## src/rtl/sap_mem_pkg.sv

```systemverilog
// Shared definitions for the SAP 16x8 RAM access path.
// Holds the RAM geometry, the write-sequence state encoding and the width of
// the write-strobe pulse counter. Imported by mem_write_sequencer and
// ram_access_ctrl.
package sap_mem_pkg;

    localparam int unsigned RAM_ADDR_W = 4;
    localparam int unsigned RAM_DATA_W = 8;
    localparam int unsigned MEM_DEPTH  = 1 << RAM_ADDR_W;

    // Enough to count a strobe of 1..4 cycles (stored as length-1).
    localparam int unsigned WE_CNT_W = 2;

    typedef enum logic [2:0] {
        StIdle,
        StSetup,
        StWrite,
        StHold,
        StVerify
    } seq_state_e;

endpackage

```

## src/rtl/mem_write_sequencer.sv

```systemverilog
// Write-timing engine for the F189 RAM.
// A start pulse in idle captures address and data, then walks
// SETUP (1) -> WRITE (WE_PULSE_CYCLES, strobe low) -> HOLD (1)
// -> VERIFY (1, only with RAM_VERIFY_EN) -> idle.
// Address and data stay stable from SETUP through the end of the sequence.
// Ports:
//   clk_i, rst_ni  clock, asynchronous active-low reset
//   start_i        begin a write (honoured only in idle)
//   addr_i/data_i  write target and value, captured with start_i
//   busy_o         sequence in progress (any non-idle state)
//   hold_o         sequence is in HOLD (one cycle)
//   verify_o       sequence is in VERIFY (one cycle)
//   addr_o/data_o  captured address and data
//   we_n_o         registered active-low write strobe
// Optional: RAM_VERIFY_EN adds the VERIFY state.
module mem_write_sequencer
    import sap_mem_pkg::*;
#(
    parameter int unsigned ADDR_W          = RAM_ADDR_W,
    parameter int unsigned DATA_W          = RAM_DATA_W,
    parameter int unsigned WE_PULSE_CYCLES = 1
) (
    input  logic              clk_i,
    input  logic              rst_ni,
    input  logic              start_i,
    input  logic [ADDR_W-1:0] addr_i,
    input  logic [DATA_W-1:0] data_i,
    output logic              busy_o,
    output logic              hold_o,
    output logic              verify_o,
    output logic [ADDR_W-1:0] addr_o,
    output logic [DATA_W-1:0] data_o,
    output logic              we_n_o
);

    localparam logic [WE_CNT_W-1:0] LastCnt = WE_CNT_W'(WE_PULSE_CYCLES - 1);

    seq_state_e          state_q, state_d;
    logic [WE_CNT_W-1:0] cnt_q, cnt_d;
    logic [ADDR_W-1:0]   addr_q, addr_d;
    logic [DATA_W-1:0]   data_q, data_d;
    logic                we_n_q, we_n_d;

    always_comb begin
        state_d = state_q;
        cnt_d   = cnt_q;
        addr_d  = addr_q;
        data_d  = data_q;
        unique case (state_q)
            StIdle: begin
                if (start_i) begin
                    state_d = StSetup;
                    addr_d  = addr_i;
                    data_d  = data_i;
                end
            end
            StSetup: begin
                state_d = StWrite;
                cnt_d   = '0;
            end
            StWrite: begin
                if (cnt_q == LastCnt) begin
                    state_d = StHold;
                end else begin
                    cnt_d = cnt_q + 1'b1;
                end
            end
            StHold: begin
`ifdef RAM_VERIFY_EN
                state_d = StVerify;
`else
                state_d = StIdle;
`endif
            end
            StVerify: state_d = StIdle;
            default:  state_d = StIdle;
        endcase
        // Strobe is registered from the next state so it is glitch-free.
        we_n_d = (state_d != StWrite);
    end

    always_ff @(posedge clk_i or negedge rst_ni) begin
        if (!rst_ni) begin
            state_q <= StIdle;
            cnt_q   <= '0;
            addr_q  <= '0;
            data_q  <= '0;
            we_n_q  <= 1'b1;
        end else begin
            state_q <= state_d;
            cnt_q   <= cnt_d;
            addr_q  <= addr_d;
            data_q  <= data_d;
            we_n_q  <= we_n_d;
        end
    end

    assign busy_o   = (state_q != StIdle);
    assign hold_o   = (state_q == StHold);
    assign verify_o = (state_q == StVerify);
    assign addr_o   = addr_q;
    assign data_o   = data_q;
    assign we_n_o   = we_n_q;

endmodule

```

## src/rtl/ram_access_ctrl.sv

```systemverilog
// RAM access controller for the SAP 16x8 F189 RAM.
// Owns the MAR and the loader pointer, arbitrates between the CPU control
// word (prog_mode=0) and the byte-stream loader (prog_mode=1), and drives
// the RAM through a shared mem_write_sequencer. Mode is only sampled idle.
// Ports:
//   clk, reset_n                  clock, asynchronous active-low reset
//   prog_mode                     1 = loader owns RAM, 0 = CPU owns RAM
//   cpu_bus, cpu_mar_load,
//   cpu_ram_in, cpu_ram_out       CPU control word
//   cpu_stall                     write sequence in progress
//   ld_start, ld_valid, ld_data   loader controls and byte stream
//   ld_ready, ld_done             loader handshake and completion
//   mem_address, mem_data,
//   mem_write_enable_n,
//   mem_bus_enable_n              RAM side
//   mem_rdata                     RAM read data (readback check only)
//   verify_err                    sticky readback mismatch
// Optional: define RAM_VERIFY_EN to read back every write and flag mismatches.
module ram_access_ctrl
    import sap_mem_pkg::*;
#(
    parameter int unsigned ADDR_W          = RAM_ADDR_W,
    parameter int unsigned DATA_W          = RAM_DATA_W,
    parameter int unsigned WE_PULSE_CYCLES = 1
) (
    input  logic              clk,
    input  logic              reset_n,
    input  logic              prog_mode,
    input  logic [DATA_W-1:0] cpu_bus,
    input  logic              cpu_mar_load,
    input  logic              cpu_ram_in,
    input  logic              cpu_ram_out,
    output logic              cpu_stall,
    input  logic              ld_start,
    input  logic              ld_valid,
    input  logic [DATA_W-1:0] ld_data,
    output logic              ld_ready,
    output logic              ld_done,
    output logic [ADDR_W-1:0] mem_address,
    output logic [DATA_W-1:0] mem_data,
    output logic              mem_write_enable_n,
    output logic              mem_bus_enable_n,
    input  logic [DATA_W-1:0] mem_rdata,
    output logic              verify_err
);

    logic [ADDR_W-1:0] mar_q, mar_d;
    logic [ADDR_W-1:0] ld_ptr_q, ld_ptr_d;
    logic              ld_done_q, ld_done_d;
    logic              ld_owner_q, ld_owner_d;  // in-flight write came from loader
    logic              ld_pend_q, ld_pend_d;    // ld_start seen mid-sequence

    logic              seq_busy, seq_hold, seq_verify, seq_we_n;
    logic [ADDR_W-1:0] seq_addr;
    logic [DATA_W-1:0] seq_data;

    logic idle, cpu_sel, ld_sel, cpu_wr, ld_wr, seq_start, apply_start;

    assign idle        = !seq_busy;
    assign cpu_sel     = idle && !prog_mode;
    assign ld_sel      = idle && prog_mode;
    assign apply_start = idle && (ld_start || ld_pend_q);
    // A restart about to clear the pointer must not race an accepted byte.
    assign ld_ready    = ld_sel && !ld_done_q && !ld_start && !ld_pend_q;
    assign cpu_wr      = cpu_sel && cpu_ram_in;
    assign ld_wr       = ld_valid && ld_ready;
    assign seq_start   = cpu_wr || ld_wr;

    mem_write_sequencer #(
        .ADDR_W          (ADDR_W),
        .DATA_W          (DATA_W),
        .WE_PULSE_CYCLES (WE_PULSE_CYCLES)
    ) u_seq (
        .clk_i    (clk),
        .rst_ni   (reset_n),
        .start_i  (seq_start),
        .addr_i   (ld_wr ? ld_ptr_q : mar_q),
        .data_i   (ld_wr ? ld_data : cpu_bus),
        .busy_o   (seq_busy),
        .hold_o   (seq_hold),
        .verify_o (seq_verify),
        .addr_o   (seq_addr),
        .data_o   (seq_data),
        .we_n_o   (seq_we_n)
    );

    always_comb begin
        mar_d      = mar_q;
        ld_ptr_d   = ld_ptr_q;
        ld_done_d  = ld_done_q;
        ld_owner_d = ld_owner_q;
        ld_pend_d  = ld_pend_q;

        // The write (if any) has already captured the old MAR this cycle.
        if (cpu_sel && cpu_mar_load) begin
            mar_d = cpu_bus[ADDR_W-1:0];
        end
        if (seq_start) begin
            ld_owner_d = ld_wr;
        end
        if (seq_busy && ld_start) begin
            ld_pend_d = 1'b1;
        end else if (apply_start) begin
            ld_pend_d = 1'b0;
        end

        if (apply_start) begin
            ld_ptr_d  = '0;
            ld_done_d = 1'b0;
        end else if (seq_hold && ld_owner_q) begin
            if (ld_ptr_q == {ADDR_W{1'b1}}) begin
                ld_ptr_d  = '0;
                ld_done_d = 1'b1;
            end else begin
                ld_ptr_d = ld_ptr_q + 1'b1;
            end
        end
    end

    always_ff @(posedge clk or negedge reset_n) begin
        if (!reset_n) begin
            mar_q      <= '0;
            ld_ptr_q   <= '0;
            ld_done_q  <= 1'b0;
            ld_owner_q <= 1'b0;
            ld_pend_q  <= 1'b0;
        end else begin
            mar_q      <= mar_d;
            ld_ptr_q   <= ld_ptr_d;
            ld_done_q  <= ld_done_d;
            ld_owner_q <= ld_owner_d;
            ld_pend_q  <= ld_pend_d;
        end
    end

`ifdef RAM_VERIFY_EN
    logic verify_err_q, verify_err_d;

    always_comb begin
        verify_err_d = verify_err_q;
        if (apply_start) begin
            verify_err_d = 1'b0;
        end else if (seq_verify && (mem_rdata != seq_data)) begin
            verify_err_d = 1'b1;
        end
    end

    always_ff @(posedge clk or negedge reset_n) begin
        if (!reset_n) begin
            verify_err_q <= 1'b0;
        end else begin
            verify_err_q <= verify_err_d;
        end
    end

    assign verify_err = verify_err_q;
`else
    logic unused_rdata;
    assign unused_rdata = ^mem_rdata;
    assign verify_err   = 1'b0;
`endif

    assign cpu_stall          = seq_busy;
    assign ld_done            = ld_done_q;
    assign mem_address        = seq_busy ? seq_addr : (prog_mode ? ld_ptr_q : mar_q);
    assign mem_data           = seq_data;
    assign mem_write_enable_n = seq_we_n;
    // Gated by reset_n so the output enable drops the moment reset asserts.
    assign mem_bus_enable_n   = !(reset_n && ((cpu_sel && cpu_ram_out) || seq_verify));

endmodule

```

## config.mk

```make
export PLATFORM = asap7
export DESIGN_NAME = ram_access_ctrl
export DESIGN_NICKNAME = d
export VERILOG_FILES = /design/src/rtl/sap_mem_pkg.sv /design/src/rtl/mem_write_sequencer.sv /design/src/rtl/ram_access_ctrl.sv
export SDC_FILE = /design/constraint.sdc
export NUM_CORES = 1
export LEC_CHECK = 0
export ABC_AREA = 1
export BUFFER_PORTS_ARGS = -buffer_cell BUFx2_ASAP7_75t_R
export CAP_MARGIN = 15
export CORE_MARGIN = 1
export CORE_UTILIZATION = 44
export CORNER = BC
export DETAILED_ROUTE_END_ITERATION = 10
export PLACE_DENSITY = 0.68
export REMOVE_ABC_BUFFERS = 1
export SLEW_MARGIN = 20
export SYNTH_ARGS = -nofsm -noshare
export SYNTH_HDL_FRONTEND = slang
export SYNTH_HIERARCHICAL = 1
export SYNTH_MINIMUM_KEEP_SIZE = 0
export SYNTH_SLANG_ARGS = --single-unit
```

## constraint.sdc

```tcl
# times in ps, capacitances in fF
create_clock -name clk -period 695 [get_ports clk]
set_input_delay 208.5 -clock clk [delete_from_list [all_inputs] [get_ports clk]]
set_output_delay 208.5 -clock clk [all_outputs]
set_load 1 [all_outputs]
```

==> results.py, run 1 <==
metrics = {
    "timing": {
        "fin_worst_skew_ps": 3.881,
        "setup_total_negative_slack_ps": 0,
        "fmax_mhz": 1890,
        "tightestPinTransition_ps": 127.6,
        "drv_slew": 0,
        "fin_crit_ps": 529.2,
        "finalWorstSetupSlack_ps": 165.8,
        "slew-limit-headroom": 0.6012,
        "setup_viol": 0,
        "rsz0062_at_grt": "no",
        "final-hold-violation-count": 0,
        "period_share": 0.7615,
    },
    "layout": {
        "layout_common_cells": "INVx1, BUFx2, OAI21x1, DFFASRHQNx1, TIEHIx1",
        "syn_to_final_growth_pct": 13.74,
        "final_common_cell": "INVx1",
        "multi_input_area_sq_um": 14.19,
        "diodes": 0,
        "regArea_sq_um": 10.61,
        "nFillCells": 367,
        "nets": 308,
        "drive_above_1_share": 0.2153,
        "fin_area_sq_um": 33.07,
    },
    "synthesis": {
        "netlist_instances": 218,
        "yosysSeqAreaShare": 0.3651,
        "syn_avg_cell_area_sq_um": 0.1334,
        "synth_compound_area_frac": 0.2212,
        "syn-cell-area_sq_um": 29.07,
        "synth_comb_area_leader": "simple AND/OR/NAND/NOR gates",
        "synthXorXnorAreaFrac": 0.01153,
        "yosys_register_bits": 28,
        "yosysWarnings": 33,
        "yosysTopAreaCell": "DFFASRHQNx1",
        "yosys.area_share.simple": 0.2553,
        "synth_fa_ha_area_frac": 0,
        "synth_area_leaders": "DFFASRHQNx1, OAI21x1, NAND3x1",
        "ys_types": 27,
        "synth.top_cell.area_share": 0.3651,
    },
    "drt": {
        "num_vias": 1903,
        "drt-initial-drc-count": 36,
        "ant_nets": 0,
        "wirelength_um": 505,
        "wl_per_cell_um": 1.521,
        "drc": 0,
        "viasPerCell": 5.732,
        "firstDrtPassIters": 3,
    },
    "cts": {
        "cts_setup_buffers": 0,
        "cts_buffers": 3,
        "cts_tree": "built",
        "clk_latency_ps": 38,
        "h-tree-depth": 1,
        "clk_pin_slew_ps": 32,
        "ctsResizeCount": 0,
        "numClockSinks": 28,
        "cts-root-buf": "BUFx2",
        "clockBufferDepth": 2,
        "postCtsHoldBufs": 0,
    },
    "worst_setup_path": {
        "critPathMaxStageDelay_ps": 32,
        "arrival_ps": 321,
        "critPathLaunchType": "primary input",
        "required_ps": 487,
        "r2r_cells": 8,
        "reg2reg_to": "u_seq/data_o[4]",
        "critical_path.endpoint": "ld_ready",
        "critPathSlowestCell": "NOR2x2",
        "r2r_setup_slack_ps": 391,
        "worstReg2RegStart": "u_seq/state_q[1]",
        "crit_path_start": "prog_mode",
        "crit_path_max_fanout": 14,
        "worstSetupEndpointType": "primary output",
        "crit_chain": "BUFx2 > INVx1 > NOR2x2 > INVx2 > NOR2x2 > BUFx2",
        "worstSetupPathType": "primary input to primary output",
    },
    "power": {
        "power_density_mw_per_mm2": 8793,
        "finalPower_uw": 290.8,
        "p_leak_uw": 0.01431,
        "peakVddDrop_v": 0.001987,
    },
    "grt": {
        "grt_max_degree": 30,
        "grtUsageTotal": 0.06479,
        "grt_pass1_vias": 1839,
        "grt_first_pass_wirelength_um": 839,
        "overflow": 0,
    },
    "die": {
        "start_util": 0.4584,
        "ioPinCount": 50,
        "coreArea_sq_um": 63.42,
        "die_h_um": 10.13,
        "num_rows": 29,
        "fp.dieW_um": 10.13,
        "die-area_sq_um": 102.6,
    },
    "run": {
        "max_cap_viol_count": 0,
    },
    "placed_design": {
        "place_congestion": 0.5144,
        "io_buffers": 40,
        "pre_cts_ws_ps": 165.5,
        "dp_hpwl_um": 369.9,
        "dpl-instance-area_sq_um": 32.85,
    },
    "status": {
        "status": "finished clean",
    },
    "worst_hold_path": {
        "hold_path.class": "register to register",
    },
}
power breakdown:
group	switching (uW)	internal, uW
registers	18.4	87.3
logic	98.1	63.6
clock network	17.5	5.97
total	134	157
worst min-delay path by stage:
stage | startpoint | end | slack [ps] | cells past startpoint
after global placement | u_seq/addr_o[3] | u_seq/addr_o[3] | 44 | 3
after floorplan | u_seq/addr_o[0] | u_seq/addr_o[0] | 43 | 3
after CTS | u_seq/addr_o[3] | u_seq/addr_o[3] | 45 | 3
after global routing | u_seq/data_o[2] | u_seq/data_o[2] | 47 | 3
after detailed placement | u_seq/addr_o[3] | u_seq/addr_o[3] | 44 | 3
final | u_seq/data_o[2] | u_seq/data_o[2] | 45 | 3
Yosys cell counts, drive strengths merged:
cell	n
XOR2	1
NAND3	16
TIEHI	2
XNOR2	1
NAND2	26
DFFASRHQN	28
AND3	4
OAI21	38
OA21	1
AND2	7
INV	47
TIELO	2
BUF	13
OAI22	1
AO221	4
AO21	8
AOI21	4
NOR2	15
final cells by class:
cell class / count / share of cell area
Inverter: 47 / 0.06437
Tie cell: 30 / 0.03968
Clock buffer: 3 / 0.006614
Tap cell: 58 / 0.05115
Timing Repair Buffer: 40 / 0.08818
Multi-Input combinational cell: 126 / 0.4290
Sequential cell: 28 / 0.3210
registers in the layout (all words and copies together), names as in the netlist:
name and count:
ld_done 1, ld_owner_q 1, ld_pend_q 1, ld_ptr_q 4, mar_q 4, u_seq/addr_o 4
u_seq/cnt_q 2, u_seq/data_o 8, u_seq/state_q 2, u_seq/we_n_o 1
critical path, delay by kind of cell:
kind,cells,cell delay (ps)
buffers and inverters,4,61
and+or+nand+nor,2,46
kinds of logic (layout without fill, tap and decap cells):
family	after synthesis	in the layout
compound gates	56	56
flops	28	28
xor+xnor	2	2
other cells	4	30
simple gates	68	68
buf+inv	60	90
stage by stage:
stage | utilization | std cells | hold slack (ps)
CTS | 0.5214 | 332 | 45.28
detailed placement | 0.5179 | 329 | 44.16
global route | 0.5214 | 332 | 47.05
finish | 0.5214 | 332 | 45.40
floorplan | - | 231 | 42.82
global placement | 0.5179 | 329 | 43.69
metal layers:
layer	track usage	vias to the layer above	wire length (um)
M6	0	0	0
M5	0.02874	0	29
M1	-	754	-
M2	0.1500	1017	196
M3	0.1213	100	235
M7	0	-	0
M4	0.01784	32	44
(Power assumes the default switching activity.)
==> run 2: changes to the inputs <==
- ABC_AREA: 1 -> 0
- PLACE_DENSITY: 0.68 -> 0.69
- clock period: 695 -> 490 ps (I/O delays scaled with it)
==> results.py, run 2 <==
metrics = {
    "status": {
        "status": "finished clean",
    },
    "timing": {
        "tightestPinTransition_ps": 85.69,
        "holdWs_ps": 43.46,
        "period_share": 0.8024,
        "finalWorstSetupSlack_ps": 96.83,
        "slew-limit-headroom": 0.7322,
        "setup_viol": 0,
        "fin_crit_ps": 393.2,
        "final-hold-violation-count": 0,
        "setup_total_negative_slack_ps": 0,
        "drv_slew": 0,
        "fmax_mhz": 2543,
        "rsz0062_at_grt": "no",
        "fin_worst_skew_ps": 3.848,
    },
    "synthesis": {
        "synthFlopType": "DFFASRHQNx1",
        "syn_avg_cell_area_sq_um": 0.1333,
        "netlist_instances": 180,
        "syn-cell-area_sq_um": 24.00,
        "synth_area_leaders": "DFFASRHQNx1, AO21x1, NOR2x1",
        "yosysWarnings": 33,
        "synth.top_cell.area_share": 0.4423,
        "yosysSeqAreaShare": 0.4423,
        "yosys_register_bits": 28,
        "synthTopCellsByCount": "DFFASRHQNx1, INVx1, AO21x1",
        "async_reset_ff_frac": 1.000,
        "ys_types": 27,
        "post-synth-top-count-cell": "DFFASRHQNx1",
        "yosysTopAreaCell": "DFFASRHQNx1",
    },
    "worst_setup_path": {
        "critPathLaunchType": "primary input",
        "crit_chain": "BUFx2 > AND5x2 > BUFx2",
        "required_ps": 343,
        "critPathSlowestCell": "AND5x2",
        "crit_top_cell": "BUFx2",
        "worstSetupPathType": "primary input to primary output",
        "worstReg2RegStart": "u_seq/state_q[1]",
        "crit_path_max_fanout": 15,
        "worstSetupEndpointType": "primary output",
        "crit_path_start": "prog_mode",
        "critPathMaxStageDelay_ps": 49,
        "arrival_ps": 246,
    },
    "cts": {
        "cts_tree": "built",
        "postCtsHoldBufs": 0,
        "cts_setup_buffers": 0,
        "clk_pin_slew_ps": 33,
        "h-tree-depth": 1,
        "cts-root-buf": "BUFx2",
        "cts_buffers": 3,
        "numClockSinks": 28,
        "clockBufferDepth": 2,
        "clk_latency_ps": 38,
        "ctsResizeCount": 0,
    },
    "drt": {
        "viasPerCell": 5.864,
        "wl_m2_um": 170,
        "drc": 0,
        "num_vias": 1724,
        "wirelength_um": 429,
        "routed-wl-m4_um": 31,
        "ant_nets": 0,
        "wl_m3_um": 199,
        "firstDrtPassIters": 3,
        "wl_per_cell_um": 1.459,
        "drt-initial-drc-count": 33,
    },
    "layout": {
        "multi_input_area_sq_um": 10.64,
        "final_util": 0.5365,
        "largest_register_ffs": 8,
        "nets": 274,
        "drive_above_1_share": 0.3125,
        "nFillCells": 318,
        "regArea_sq_um": 10.61,
        "syn_to_final_growth_pct": 19.68,
        "diodes": 0,
        "final_common_cell": "BUFx2",
        "fin_area_sq_um": 28.72,
        "layout_common_cells": "BUFx2, DFFASRHQNx1, TIEHIx1, INVx1, AO21x1",
    },
    "die": {
        "fp.dieW_um": 9.385,
        "num_rows": 27,
        "ioPinCount": 50,
        "start_util": 0.4483,
        "die_h_um": 9.385,
        "die-area_sq_um": 88.08,
        "coreArea_sq_um": 53.54,
    },
    "grt": {
        "grt_first_pass_wirelength_um": 693,
        "grtUsageTotal": 0.06121,
        "overflow": 0,
        "grt_max_degree": 29,
        "grt_pass1_vias": 1603,
    },
    "placed_design": {
        "dpl-instance-area_sq_um": 28.50,
        "place_congestion": 0.5335,
        "io_buffers": 40,
        "dp_hpwl_um": 317.8,
        "pre_cts_ws_ps": 98.44,
    },
    "power": {
        "p_leak_uw": 0.01272,
        "power_density_mw_per_mm2": 14050,
        "seq_power_share": 0.435,
        "pwr-share-comb": 0.482,
        "switching_power_uw": 152.3,
        "switching_share": 0.3774,
        "intPower_uw": 251.2,
        "pwr-share-clk": 0.082,
        "peakVddDrop_v": 0.002513,
    },
    "run": {
        "max_cap_viol_count": 0,
    },
    "worst_hold_path": {
        "holdCritStartpoint": "ld_pend_q",
        "hold_path.class": "register to register",
    },
}
==> run 2: final cells by class <==
cell class | instances | share of cell area
sequential | 28 | 0.3695
tie | 30 | 0.04569
inverter | 28 | 0.04416
tap | 54 | 0.05482
clock buffer | 3 | 0.007614
multi-input combinational | 109 | 0.3706
timing repair buffer | 42 | 0.1076
==> run 2: path summary, 6_finish.rpt <==
| kind | end | depth (start not counted) | slack (ps) |
|---|---|---|---|
| max | ld_ready | 3 | 97 |
| min | ld_pend_q | 1 | 43 |
| max reg2reg | u_seq/data_o[1] | 7 | 161 |
| min reg2reg | ld_pend_q | 1 | 43 |
| max in group asynchronous | u_seq/we_n_o | 2 | 327 |
| min in group asynchronous | u_seq/data_o[1] | 2 | 126 |
==> run 2: cells by family after synthesis <==
| kind of cell | synth area share |
|---|---|
| XOR/XNOR | 0.01337 |
| AO/OA/AOI/OAI | 0.2102 |
| flip-flops | 0.4423 |
| other | 0.007290 |
| AND/OR/NAND/NOR | 0.2199 |
| buffers and inverters | 0.1069 |
==> run 2: critical path, delay by kind of cell <==
| family | cells | cell delay, ps |
|---|---|---|
| buffers and inverters | 2 | 44 |
| AND/OR/NAND/NOR | 1 | 49 |
==> run 2: power groups by stage <==
stage / clock [uW] / combinational (uW) / sequential, uW
3_5_place_dp: 0 / 195 / 178
2_1_floorplan: 0 / 150 / 173
3_3_place_gp: 0 / 194 / 178
5_1_grt: 35.9 / 204 / 179
4_1_cts: 33.8 / 196 / 176
6_report: 33.2 / 195 / 176
==> run 2: through the flow <==
step | cells | power [uW]
2_1_floorplan | 195 | 322.4
3_3_place_gp | 291 | 372.4
3_5_place_dp | 291 | 373.8
4_1_cts | 294 | 405.9
5_1_grt | 294 | 419.1
6_report | 294 | 403.5
==> run 2: per-layer routing <==
metal,share of wire,track usage,vias up
M1,-,-,672
M2,0.40,0.1353,938
M3,0.46,0.1201,85
M4,0.072,0.01630,29
M5,0.065,0.02775,0
M6,0,0,0
M7,0,0,-
==> run 3: changes to the inputs <==
- PLACE_DENSITY: 0.69 -> 0.72
- clock period: 490 -> 330 ps (I/O delays scaled with it)
==> results.py, run 3 (same netlist as run 2, synthesis figures left out) <==
metrics = {
    "status": {
        "status": "finished clean",
    },
    "die": {
        "die_h_um": 9.385,
        "coreArea_sq_um": 53.54,
        "fp.dieW_um": 9.385,
        "num_rows": 27,
        "ioPinCount": 50,
        "start_util": 0.4483,
        "die-area_sq_um": 88.08,
    },
    "timing": {
        "final-hold-violation-count": 0,
        "fin_worst_skew_ps": 4.055,
        "fmax_mhz": 3366,
        "drv_slew": 0,
        "period_share": 0.9004,
        "rsz0062_at_grt": "no",
        "setup_viol": 0,
        "tightestPinTransition_ps": 68.94,
        "fin_crit_ps": 297.1,
        "slew-limit-headroom": 0.7846,
        "setup_total_negative_slack_ps": 0,
    },
    "placed_design": {
        "io_buffers": 40,
        "place_congestion": 0.5194,
        "dpl-instance-area_sq_um": 28.77,
        "dp_hpwl_um": 340.3,
    },
    "grt": {
        "m3_usage": 0.1398,
        "grt.m2_usage": 0.1287,
        "grtUsageTotal": 0.06456,
        "use_m4": 0.01677,
        "grt_first_pass_wirelength_um": 735,
        "overflow": 0,
        "top_usage_layer": "M3",
        "grt_max_degree": 29,
        "grt_pass1_vias": 1677,
    },
    "worst_setup_path": {
        "crit_path_start": "u_seq/state_q[0]",
        "arrival_ps": 198,
        "critPathSlowestCell": "DFFASRHQNx1",
        "worstSetupPathType": "register to primary output",
        "required_ps": 231,
        "critPathMaxStageDelay_ps": 51,
        "cp_num_buf_inv": 2,
        "worstReg2RegStart": "u_seq/state_q[0]",
        "worstSetupEndpointType": "primary output",
        "crit_chain": "NAND2x1 > INVx4 > OA211x2 > AO21x1 > BUFx2",
        "crit_family": "flip-flops",
        "crit_path_max_fanout": 8,
        "critPathLaunchType": "register",
    },
    "power": {
        "pwr-share-comb": 0.493,
        "pwr-share-clk": 0.105,
        "p_leak_uw": 0.01313,
        "switching_share": 0.3719,
        "power_density_mw_per_mm2": 21390,
        "switching_power_uw": 231.9,
        "intPower_uw": 391.7,
        "seq_power_share": 0.402,
        "peakVddDrop_v": 0.003249,
    },
    "cts": {
        "cts_buffers": 3,
        "cts_tree": "built",
        "h-tree-depth": 1,
        "clk_pin_slew_ps": 36,
        "cts-root-buf": "BUFx2",
        "cts_setup_buffers": 0,
        "numClockSinks": 28,
        "postCtsHoldBufs": 0,
        "ctsResizeCount": 0,
        "clockBufferDepth": 2,
        "clk_latency_ps": 39,
    },
    "worst_hold_path": {
        "hold_path.class": "register to register",
        "holdCritStartpoint": "ld_pend_q",
    },
    "layout": {
        "layout_common_cells": "BUFx2, DFFASRHQNx1, TIEHIx1, INVx1, AO21x1",
        "diodes": 0,
        "nets": 277,
        "largest_register_ffs": 8,
        "fin_area_sq_um": 29.16,
        "syn_to_final_growth_pct": 21.51,
        "drive_above_1_share": 0.3238,
        "final_common_cell": "BUFx2",
    },
    "drt": {
        "drc": 0,
        "ant_nets": 0,
        "drt-initial-drc-count": 27,
        "viasPerCell": 5.869,
        "wl_per_cell_um": 1.510,
        "wirelength_um": 450,
        "firstDrtPassIters": 4,
        "num_vias": 1749,
    },
    "run": {
        "max_cap_viol_count": 0,
    },
}
## run 3: changes by cell type in the layout (fill, tap and decap cells not counted), sizes merged
| cell | previous run | this run |
|---|---|---|
| BUF | 45 | 49 |
## run 3: through the flow
step | hold slack [ps] | instances | setup slack (ps) | util | power, uW
2_1_floorplan | 41.01 | 195 | 31.43 | - | 478.7
3_3_place_gp | 43.26 | 294 | 41.83 | 0.5373 | 558.6
4_1_cts | 44.06 | 298 | 31.94 | 0.5447 | 625.6
3_5_place_dp | 43.60 | 294 | 40.32 | 0.5373 | 563.3
6_report | 44.48 | 298 | 32.87 | 0.5447 | 623.7
5_1_grt | 47.01 | 298 | 26.35 | 0.5447 | 648.2
## run 3: worst register-to-register path, stage delays in order (launching register included)
cell	delay, ps
DFFASRHQNx1	51
NAND2x1	35
INVx4	14
AND5x2	30
BUFx3	23
NAND2x2	29
AO21x1	21
INVx1	7
NAND2x1	9
OA21x2	17
## run 3: layout make-up
class                      instances  area (sq um)
clock buffer                       4        0.3937
fill                             322         24.38
inverter                          28         1.268
multi-input combinational        109         10.64
sequential                        28         10.61
tap                               54         1.575
tie                               30         1.312
timing repair buffer              45         3.353
## run 3: path summary, 6_finish.rpt
path,cells past startpoint,to,slack (ps)
hold reg to reg,1,ld_pend_q,44
min in group asynchronous,2,u_seq/data_o[3],73
hold / removal,1,ld_pend_q,44
setup / recovery,5,mem_address[0],33
max in group asynchronous,2,u_seq/we_n_o,213
setup reg to reg,9,u_seq/data_o[2],82
## run 3: routing by layer
metal	share of wire	wire length [um]
M2	0.34	155
M3	0.51	230
M4	0.078	35
M5	0.062	28
M6	0	0
M7	0	0
## run 3: power by group through the flow
| stage | registers, uW | logic, uW | clock network, uW |
|---|---|---|---|
| 4_1_cts | 251 | 310 | 65.3 |
| 6_report | 250 | 307 | 65.7 |
| 3_3_place_gp | 253 | 305 | 0 |
| 3_5_place_dp | 254 | 309 | 0 |
| 2_1_floorplan | 257 | 222 | 0 |
| 5_1_grt | 256 | 324 | 68.5 |
